## config.mk

```make
export PLATFORM = asap7
export DESIGN_NAME = branch_pc_unit
export DESIGN_NICKNAME = d
export VERILOG_FILES = /design/src/rtl/branch_pc_unit.sv
export SDC_FILE = /design/constraint.sdc
export NUM_CORES = 1
export LEC_CHECK = 0
export ABC_AREA = 1
export BUFFER_PORTS_ARGS = -buffer_cell BUFx2_ASAP7_75t_R
export CELL_PAD_IN_SITES_DETAIL_PLACEMENT = 0
export CELL_PAD_IN_SITES_GLOBAL_PLACEMENT = 1
export CORE_MARGIN = 1.2
export CORE_UTILIZATION = 35
export CORNER = BC
export CTS_BUF_LIST = BUFx16f_ASAP7_75t_R
export DETAILED_ROUTE_END_ITERATION = 10
export PLACE_DENSITY_LB_ADDON = 0.08
export SYNTH_ARGS = -nofsm -noshare
export SYNTH_HDL_FRONTEND = slang
export SYNTH_SLANG_ARGS = --single-unit
```

## constraint.sdc

```tcl
# times in ps, capacitances in fF
create_clock -name clk_i -period 250 [get_ports clk_i]
set_input_delay 0 -clock clk_i [delete_from_list [all_inputs] [get_ports clk_i]]
set_output_delay 0 -clock clk_i [all_outputs]
set_load 3 [all_outputs]
```

## src/rtl/branch_pc_unit.sv

```systemverilog
// Program counter and next-PC selection for the 16-bit MIPS datapath.
// Resolves ID-stage branches and jumps, squashes the wrong-path ID slot, and counts redirects.
module branch_pc_unit #(
  parameter int              PC_W     = 16,
  parameter logic [PC_W-1:0] RESET_PC = '0,
  parameter int              CNT_W    = 16
) (
  input  logic             clk_i,
  input  logic             rst_i,
  input  logic             stall_i,
  input  logic             halt_i,
  input  logic             is_branch_i,
  input  logic             is_equal_i,
  input  logic             is_jump_i,
  input  logic [PC_W-1:0]  id_pc_i,
  input  logic [PC_W-1:0]  branch_off_i,
  input  logic [PC_W-1:0]  jump_target_i,
  output logic [PC_W-1:0]  pc_o,
  output logic [PC_W-1:0]  pc_plus1_o,
  output logic             flush_o,
  output logic             halted_o,
  output logic [CNT_W-1:0] taken_count_o
);

  typedef enum logic [1:0] {
    S_RUN      = 2'd0,
    S_REDIRECT = 2'd1,
    S_HALT     = 2'd2
  } state_t;

  state_t           state_q, state_d;
  logic [PC_W-1:0]  pc_q, pc_d;
  logic [CNT_W-1:0] cnt_q, cnt_d;
  logic             flush_q, flush_d;
  logic             halted_q, halted_d;
  logic [PC_W-1:0]  pc_plus1;
  logic [PC_W-1:0]  branch_tgt;

  assign pc_plus1   = pc_q + PC_W'(1);
  assign branch_tgt = id_pc_i + PC_W'(1) + branch_off_i;

  always_comb begin
    state_d = state_q;
    pc_d    = pc_q;
    cnt_d   = cnt_q;
    unique case (state_q)
      S_RUN: begin
        if (!stall_i) begin
          if (is_jump_i) begin
            pc_d    = jump_target_i;
            state_d = S_REDIRECT;
          end else if (is_branch_i && is_equal_i) begin
            pc_d    = branch_tgt;
            state_d = S_REDIRECT;
          end else if (halt_i) begin
            state_d = S_HALT;
          end else begin
            pc_d = pc_plus1;
          end
        end
      end
      // Control inputs here belong to the squashed instruction, so only stall matters.
      S_REDIRECT: begin
        if (!stall_i) begin
          pc_d    = pc_plus1;
          state_d = S_RUN;
        end
      end
      S_HALT: begin
        state_d = S_HALT;
      end
      default: begin
        state_d = S_RUN;
      end
    endcase

    if ((state_q == S_RUN) && (state_d == S_REDIRECT) && !(&cnt_q)) begin
      cnt_d = cnt_q + CNT_W'(1);
    end

    flush_d  = (state_d == S_REDIRECT);
    halted_d = (state_d == S_HALT);
  end

  always_ff @(posedge clk_i or posedge rst_i) begin
    if (rst_i) begin
      state_q  <= S_RUN;
      pc_q     <= RESET_PC;
      cnt_q    <= '0;
      flush_q  <= 1'b0;
      halted_q <= 1'b0;
    end else begin
      state_q  <= state_d;
      pc_q     <= pc_d;
      cnt_q    <= cnt_d;
      flush_q  <= flush_d;
      halted_q <= halted_d;
    end
  end

  assign pc_o          = pc_q;
  assign pc_plus1_o    = pc_plus1;
  assign flush_o       = flush_q;
  assign halted_o      = halted_q;
  assign taken_count_o = cnt_q;

endmodule

```

==> results.cfg, run 1 <==
[timing]
rsz0062_at_grt = no
hold_slack_ps = 5.145
finalCriticalPeriod_ps = 239.5
max_freq_mhz = 4175
finalCritPeriodShare = 0.9582
finalMaxSlewViolations = 0
setup_tns_ps = 0
tightest_slew_ps = 87.72
max-slew-margin-rel = 0.7259
setup_viol_count_final = 0
finalHoldViolCount = 0
fin_skew_ps = 1.885
setup_slack_ps = 10.45

[cells_and_area]
nets = 660
num-fill-cells = 859
area_growth_pct = 27.36
final_common_cell = BUFx2
final_area_sq_um = 67.80
layout_common_cells = BUFx2, NAND2x1, INVx1
multi_input_area_sq_um = 36.60
regArea_sq_um = 12.89
drive_above_1_share = 0.3917
antenna_cells = 0

[floorplanning]
die_area_sq_um = 217.0
coreArea_sq_um = 148.9
die_w_microns = 14.73
initial_core_util = 0.3574
rows = 45
pin_count = 105
die_y_microns = 14.73

[route]
drt_iter0_drc = 41
ant_nets = 0
routed_wl_microns = 1157
via_count = 4051
first_pass_iters = 3
via_per_inst = 5.829
wl_m4_microns = 66
wl_m3_microns = 552
drc_errors = 0
m2_length_microns = 464
wl_per_cell_microns = 1.665

[global_routing]
grt_pass1_wl_microns = 1853
grt_max_degree = 35
grt-ovfl-total = 0
grt_pass1_vias = 4074
grt_usage = 0.06670

[yosys]
synth.distinct_cells = 31
syn-cell-area_sq_um = 53.23
ys_ff_latch = 34
synthCells = 446
yosysSeqAreaShare = 0.2421
yosys_warnings = 1
syn_area_per_cell_sq_um = 0.1194

[critical_path]
critical_path_arrival_ps = 240
setup.worst_path.class = register to output port
cp-end-kind = output port
cp_data_required_time_ps = 250
cp-start-kind = register
path_max_fanout = 5
reg2reg_depth = 7

[power]
clockPowerShare = 0.396
vdd_drop_max_uv = 4238
p_leak_nw = 41.21
p_int_mw = 0.4621
p_per_area_nw_per_um2 = 10480
p_comb_frac = 0.369
sw_frac_of_total = 0.3498
pwr-share-seq = 0.236
p_sw_mw = 0.2486

[clock_network]
clock_latency_ps = 33
cts_max_path_buffers = 2
cts_repair_resize_count = 0
cts_buffers = 5
clock-root-buffer = BUFx16f
ctsHtreeMaxLevel = 2
cts_tree = built
clkSlewWorstSetupHoldPaths_ps = 8
cts.sinks = 34

[place]
dp_hpwl_microns = 1019
routabilityCongestion = 0.5442
dpl_cell_area_sq_um = 64.90
place_ws_ps = 18.07
numPortBuffers = 104

[status]
run_status = finished clean

[worst_hold_path]
hp-class = input port to async pin

[job]
drv_cap = 0
final cells by class:
type / count / area share
Timing Repair Buffer: 125 / 0.1357
Sequential cell: 34 / 0.1901
Clock buffer: 5 / 0.02366
Inverter: 70 / 0.04710
Clock inverter: 3 / 0.003011
Tie cell: 34 / 0.02194
Tap cell: 90 / 0.03871
Multi-Input combinational cell: 334 / 0.5398
metal layers:
layer / GRT usage / vias up / part of all wire
M6: 0 / 0 / 0
M7: 0 / - / 0
M4: 0.01643 / 71 / 0.057
M5: 0.03045 / 0 / 0.064
M3: 0.1361 / 147 / 0.48
M2: 0.1417 / 2144 / 0.40
M1: - / 1689 / -
sequential cells by signal, indices dropped and copies added (netlist names):
signal         flops
flush_o            1
halted_o           1
pc_o              16
taken_count_o     16
final timing paths:
check                                     to              from  slack, ps
min reg2reg                 taken_count_o[6]  taken_count_o[6]         40
max in group asynchronous           halted_o             rst_i        219
min                                  pc_o[8]             rst_i          5
max reg2reg                taken_count_o[12]  taken_count_o[1]         17
min in group clk_i                   pc_o[3]  jump_target_i[3]          6
max                           pc_plus1_o[13]           pc_o[0]         10
repair_timing:
action / in CTS / in global routing
setup buffers: 0 / 0
hold buffers: 15 / 0
endpoints found under the hold margin: 47 / 0
logic make-up after synthesis:
| group | Yosys count | synth area share |
|---|---|---|
| AO/OA/AOI/OAI | 113 | 0.2388 |
| adder cells (fa/ha/maj) | 2 | 0.006300 |
| flip-flops | 34 | 0.2421 |
| AND/OR/NAND/NOR | 169 | 0.2917 |
| XOR/XNOR | 50 | 0.1506 |
| other | 1 | 0.0008217 |
| buffers and inverters | 77 | 0.06957 |
power groups by stage:
| stage | logic, mW | clock network [mW] | registers [mW] |
|---|---|---|---|
| floorplan | 0.196 | 0 | 0.169 |
| global placement | 0.259 | 0 | 0.170 |
| detailed placement | 0.260 | 0 | 0.170 |
| CTS | 0.265 | 0.285 | 0.168 |
| global route | 0.277 | 0.291 | 0.168 |
| finish | 0.262 | 0.281 | 0.167 |
critical path: stages, from the launching register on:
cell and delay, ps:
DFFASRHQNx1 52, NOR2x1 24, AND4x1 36, NAND3x1 14
NOR2x1 24, NAND2x1 11, XOR2x2 27, BUFx2 17
per-stage QoR:
stage          total power [mW]  utilization  std cells
2_1_floorplan            0.3653            -        479
3_3_place_gp             0.4290       0.4357        672
3_5_place_dp             0.4302       0.4357        672
4_1_cts                  0.7183       0.4552        695
5_1_grt                  0.7360       0.4552        695
6_report                 0.7107       0.4552        695
synthesized netlist by cell type:
library cell   n  area (sq um)
FAx1           1        0.2041
AND4x2         1        0.1166
NOR3x1         1        0.1604
OR5x1          1        0.1166
AND4x1         2        0.2041
OA21x2        14         1.429
OR2x2          2        0.1750
NOR2x1        52         4.549
OR4x1          1        0.1021
INVx2          7        0.4082
TIEHIx1        1       0.04374
AO21x1        14         1.225
NOR2x2         1        0.1458
OAI22x1        1        0.1458
BUFx2          7        0.5103
OAI21x1       30         3.499
XNOR2x2       12         1.925
AND2x2        25         2.187
OA22x2         1        0.1458
AO22x1         6        0.7873
MAJx2          1        0.1312
XOR2x2        38         6.094
DFFASRHQNx1   34         12.89
INVx1         62         2.712
NAND2x1       68         5.949
NAND3x1        7         1.123
INVx3          1       0.07290
OA211x2        1        0.1166
AND3x1         6        0.5249
OR3x1          2        0.1750
AOI21x1       46         5.365
No activity file was read; power rests on OpenSTA's default activity.
==> run 2: changes to the inputs <==
--- a/config.mk
+++ b/config.mk
@@ -14,7 +14,7 @@
 export CORNER = BC
 export CTS_BUF_LIST = BUFx16f_ASAP7_75t_R
 export DETAILED_ROUTE_END_ITERATION = 10
-export PLACE_DENSITY_LB_ADDON = 0.08
+export PLACE_DENSITY = 0.69
 export SYNTH_ARGS = -nofsm -noshare
 export SYNTH_HDL_FRONTEND = slang
 export SYNTH_SLANG_ARGS = --single-unit
==> run 2 against run 1 <==
Die area stayed put. Routed wire length is 1.3% lower. Register-to-register slack barely moved. Clock power is 2% lower. Critical path depth stayed put. Combinational power barely moved. Power fell by 1.1%. Fmax rose by 0.87%. First-iteration DRC count rose by 12%. Design area is 0.32% lower. Highest routed layer unchanged. Sequential power is essentially flat. Clock-buffer cell count did not move.
==> results.cfg, run 2 (same netlist as run 1, synthesis figures left out) <==
[clock_network]
cts_tree = built
ctsHtreeMaxLevel = 2
cts_repair_resize_count = 0
cts.sinks = 34
cts_buffers = 5
clkSlewWorstSetupHoldPaths_ps = 8
cts_max_path_buffers = 2
clock_latency_ps = 31
clock-root-buffer = BUFx16f

[status]
run_status = finished clean

[timing]
tightest_slew_ps = 125.8
hold_slack_ps = 0.5641
rsz0062_at_grt = no
fin_skew_ps = 1.826
finalCritPeriodShare = 0.9499
max-slew-margin-rel = 0.6068
max_freq_mhz = 4211
setup_viol_count_final = 0
finalHoldViolCount = 0
setup_tns_ps = 0
finalMaxSlewViolations = 0
finalCriticalPeriod_ps = 237.5

[route]
routed_wl_microns = 1142
via_count = 4079
via_per_inst = 5.895
drc_errors = 0
first_pass_iters = 4
wl_per_cell_microns = 1.650
drt_iter0_drc = 46
ant_nets = 0

[cells_and_area]
num-fill-cells = 807
final_util = 0.4537
area_growth_pct = 26.95
drive_above_1_share = 0.3887
antenna_cells = 0
layout_common_cells = BUFx2, NAND2x1, INVx1
final_common_cell = BUFx2
nets = 658

[critical_path]
cp_slowest_cell = DFFASRHQNx1
cp_top_family = simple AND/OR/NAND/NOR gates
cp-end-kind = output port
setup.worst_path.class = register to output port
path_max_fanout = 5
crit_buf_inv = 1
crit_top_cell = NOR2x1
cp_data_required_time_ps = 250
critical_path_arrival_ps = 237
slowest_delay_ps = 53
cp-start-kind = register
crit_path_cell_trace = NOR2x1 -> AND4x1 -> NAND3x1 -> NOR2x1 -> NAND2x1 -> XOR2x2 -> BUFx2

[place]
routabilityCongestion = 0.5526
dp_hpwl_microns = 1022
numPortBuffers = 104

[floorplanning]
coreArea_sq_um = 148.9
initial_core_util = 0.3574
rows = 45
die_area_sq_um = 217.0
pin_count = 105
die_w_microns = 14.73
die_y_microns = 14.73

[power]
p_int_mw = 0.4600
pwr-share-seq = 0.238
p_per_area_nw_per_um2 = 10400
sw_frac_of_total = 0.3457
clockPowerShare = 0.389
p_leak_nw = 41.08
p_comb_frac = 0.373
vdd_drop_max_uv = 3724
p_sw_mw = 0.2431

[job]
drv_cap = 0

[global_routing]
grt_pass1_vias = 3979
grt_pass1_wl_microns = 1820
grt_usage = 0.06548
grt_max_degree = 21
grt-ovfl-total = 0

[worst_hold_path]
hp-class = input port to register
[run 2: cell count changes in the layout (fill, tap and decap cells not counted)]
| cell | change |
|---|---|
| INVx2 | -1 |
| BUFx2 | -2 |
| INVx3 | +1 |
| INVx4 | -1 |
[run 2: worst register-to-register path, stage delays in order (launching register included)]
cell and delay, ps:
DFFASRHQNx1 48, NOR2x2 13, AND3x1 23, AND4x2 32
NAND2x1 13, OAI21x1 32, INVx3 11, AND2x2 21
XOR2x2 25
[run 2: final timing paths]
kind | from | endpoint | slack (ps) | cells after the start
worst max register to register | taken_count_o[1] | taken_count_o[7] | 16 | 8
max in group asynchronous | rst_i | flush_o | 173 | 4
worst min-delay path | jump_target_i[7] | pc_o[7] | 0.6 | 4
min in group asynchronous | rst_i | pc_o[8] | 11 | 3
worst min register to register | taken_count_o[6] | taken_count_o[6] | 41 | 1
worst max-delay path | pc_o[0] | pc_plus1_o[13] | 13 | 7
[run 2: through the flow]
step | cells | area [sq um] | setup slack (ps) | total power, mW
6_report | 692 | 67.58 | 12.52 | 0.7031
5_1_grt | 692 | 67.58 | 2.702 | 0.7269
3_5_place_dp | 672 | 64.90 | 17.72 | 0.4303
3_3_place_gp | 672 | 64.90 | 22.09 | 0.4288
2_1_floorplan | 479 | 54.68 | 21.05 | 0.3653
4_1_cts | 692 | 67.58 | 10.69 | 0.7092
[run 2: cell type report]
class                           instances  area, sq um  share of cell area
Tie cell                               34        1.487             0.02201
Clock inverter                          2       0.1312            0.001942
Multi-Input combinational cell        334        36.60              0.5415
Clock buffer                            5        1.604             0.02373
Timing Repair Buffer                  123        9.054              0.1340
Sequential cell                        34        12.89              0.1907
Inverter                               70        3.193             0.04725
Tap cell                               90        2.624             0.03883
[run 2: what timing repair did]
action | 4_1_cts | 5_1_grt
setup endpoints to repair | 0 | 0
setup buffers | 0 | 0
hold buffers | 13 | 0
endpoints found under the hold margin | 16 | 0
[run 2: metal layers]
metal | GRT usage | share of wire | wire (microns)
M4 | 0.01550 | 0.071 | 81
M6 | 0 | 0 | 0
M7 | 0 | 0 | 0
M2 | 0.1476 | 0.40 | 462
M3 | 0.1299 | 0.47 | 534
M5 | 0.02583 | 0.057 | 65
[run 2: power by group through the flow]
stage          clock network (mW)  logic (mW)  registers (mW)
3_5_place_dp                    0       0.260           0.170
2_1_floorplan                   0       0.196           0.169
3_3_place_gp                    0       0.259           0.170
4_1_cts                     0.277       0.265           0.168
6_report                    0.274       0.262           0.168
5_1_grt                     0.283       0.276           0.168
==> run 3: changes to the inputs <==
==> config.mk (replaced) <==
export PLATFORM = asap7
export DESIGN_NAME = branch_pc_unit
export DESIGN_NICKNAME = d
export VERILOG_FILES = /design/src/rtl/branch_pc_unit.sv
export SDC_FILE = /design/constraint.sdc
export NUM_CORES = 1
export LEC_CHECK = 0
export ABC_AREA = 1
export BUFFER_PORTS_ARGS = -buffer_cell BUFx4_ASAP7_75t_R
export CELL_PAD_IN_SITES_DETAIL_PLACEMENT = 0
export CELL_PAD_IN_SITES_GLOBAL_PLACEMENT = 1
export CORE_MARGIN = 3
export CORE_UTILIZATION = 42
export CORNER = BC
export CTS_BUF_LIST = BUFx16f_ASAP7_75t_R
export DETAILED_ROUTE_END_ITERATION = 10
export PLACE_DENSITY = 0.81
export SYNTH_ARGS = -nofsm -noshare
export SYNTH_HDL_FRONTEND = slang
export SYNTH_SLANG_ARGS = --single-unit
==> run 3 against run 2 <==
Clock-buffer cell count stayed put. Clock skew grew 0.25 ps. Via count fell by 0.88%. First-iteration DRC count grew 26%. Non-clock buffer count down 7. Critical path depth is the same. Critical path type unchanged. Critical endpoint unchanged.
==> results.cfg, run 3 (same netlist as run 1, synthesis figures left out) <==
[status]
run_status = finished clean

[route]
m2_length_microns = 426
wl_m4_microns = 145
via_per_inst = 5.990
drc_errors = 0
wl_m3_microns = 615
wl_per_cell_microns = 1.929
ant_nets = 0
via_count = 4043
drt_iter0_drc = 58
first_pass_iters = 4
routed_wl_microns = 1302

[global_routing]
grt_pass1_vias = 4072
grt_pass1_wl_microns = 2034
grt_usage = 0.05272
grt_max_degree = 22
grt-ovfl-total = 0

[place]
dp_hpwl_microns = 1178
place_ws_ps = 17.25
routabilityCongestion = 0.5327
numPortBuffers = 104

[clock_network]
cts_setup_buffers = 0
cts.sinks = 34
ctsHtreeMaxLevel = 2
cts_tree = built
clock_latency_ps = 32
cts_buffers = 5
clock-root-buffer = BUFx16f
cts_max_path_buffers = 2
clkSlewWorstSetupHoldPaths_ps = 8

[critical_path]
path_max_fanout = 5
setup.worst_path.class = register to output port
worst-r2r-setup-slack_ps = 15
cp-end-kind = output port
reg2reg_depth = 8
r2r-start = taken_count_o[1]
reg2reg_to = taken_count_o[7]
cp-start-kind = register
critical_path_arrival_ps = 239
cp_data_required_time_ps = 250

[power]
p_per_area_nw_per_um2 = 10320
p_int_mw = 0.4784
sw_frac_of_total = 0.3362
p_leak_nw = 44.82
p_sw_mw = 0.2424
p_comb_frac = 0.389
pwr-share-seq = 0.233
vdd_drop_max_uv = 12190
clockPowerShare = 0.378

[timing]
setup_viol_count_final = 0
finalMaxSlewViolations = 0
rsz0062_at_grt = no
max-slew-margin-rel = 0.5918
finalCritPeriodShare = 0.9548
fin_skew_ps = 2.075
setup_tns_ps = 0
max_freq_mhz = 4189
setup_slack_ps = 11.29
finalCriticalPeriod_ps = 238.7
tightest_slew_ps = 130.6
finalHoldViolCount = 0

[cells_and_area]
final_common_cell = BUFx4
nets = 651
multi_input_area_sq_um = 36.65
area_growth_pct = 31.22
layout_common_cells = BUFx4, NAND2x1, INVx1
drive_above_1_share = 0.3832
antenna_cells = 0
regArea_sq_um = 12.89
num-fill-cells = 701

[worst_hold_path]
hold_end = pc_o[6]
min_from = jump_target_i[6]
hp-class = input port to register
min_delay_path_depth = 4

[floorplanning]
die_area_sq_um = 297.8
die_y_microns = 17.26
initial_core_util = 0.4388
coreArea_sq_um = 121.3
rows = 40
die_w_microns = 17.26
pin_count = 105

[job]
drv_cap = 0
-- run 3: cell types whose count changed in the layout (fill, tap and decap cells not counted) --
cell / before / now
BUFx2: 117 / 6
NOR2x2: 1 / 2
INVx3: 2 / 1
INVx2: 8 / 9
BUFx4: 0 / 104
NOR2x1: 52 / 51
-- run 3: cell type report --
class,instances,area share
clock inverter,2,0.001670
sequential,34,0.1845
multi-input combinational,334,0.5247
tap,80,0.03340
inverter,70,0.04571
clock buffer,5,0.02296
timing repair buffer,116,0.1657
tie,34,0.02129
-- run 3: worst max-delay path by stage --
stage	cells after the start	to	start
final	7	pc_plus1_o[13]	pc_o[0]
after global routing	7	pc_plus1_o[15]	pc_o[0]
after CTS	7	pc_plus1_o[15]	pc_o[0]
after detailed placement	8	taken_count_o[7]	taken_count_o[1]
after global placement	8	taken_count_o[7]	taken_count_o[1]
after floorplan	8	taken_count_o[7]	taken_count_o[0]
-- run 3: stage by stage --
| step | cells | hold slack (ps) | utilization | power (mW) | cell area, sq um |
|---|---|---|---|---|---|
| floorplan | 479 | -5.893 | - | 0.3653 | 54.68 |
| global placement | 662 | 12.76 | 0.5576 | 0.4493 | 67.64 |
| detailed placement | 662 | 13.19 | 0.5576 | 0.4510 | 67.64 |
| CTS | 675 | 0.4543 | 0.5754 | 0.7255 | 69.79 |
| global route | 675 | 0.7187 | 0.5758 | 0.7443 | 69.85 |
| finish | 675 | 1.626 | 0.5758 | 0.7208 | 69.85 |
-- run 3: critical path, cell delays in order (launching register included) --
cell         delay, ps
DFFASRHQNx1         53
NOR2x1              24
AND4x1              36
NAND3x1             17
NOR2x2              18
NAND2x1              9
XOR2x2              26
BUFx4               20
-- run 3: layer usage --
metal	part of all wire	track usage
M7	0	0
M4	0.11	0.02527
M3	0.47	0.1051
M6	0	0
M2	0.33	0.09722
M5	0.088	0.03080
-- run 3: power groups by stage --
stage / Clock [mW] / Combinational, mW / Sequential, mW
after floorplan: 0 / 0.196 / 0.169
after global placement: 0 / 0.279 / 0.170
after detailed placement: 0 / 0.281 / 0.170
after CTS: 0.274 / 0.284 / 0.168
after global routing: 0.281 / 0.295 / 0.168
final: 0.273 / 0.281 / 0.168
-- run 3: timing repair --
action                     4_1_cts  5_1_grt
setup endpoints to repair        0        3
hold endpoints to repair         5        0
resized for setup                0        1
hold buffers                     6        0
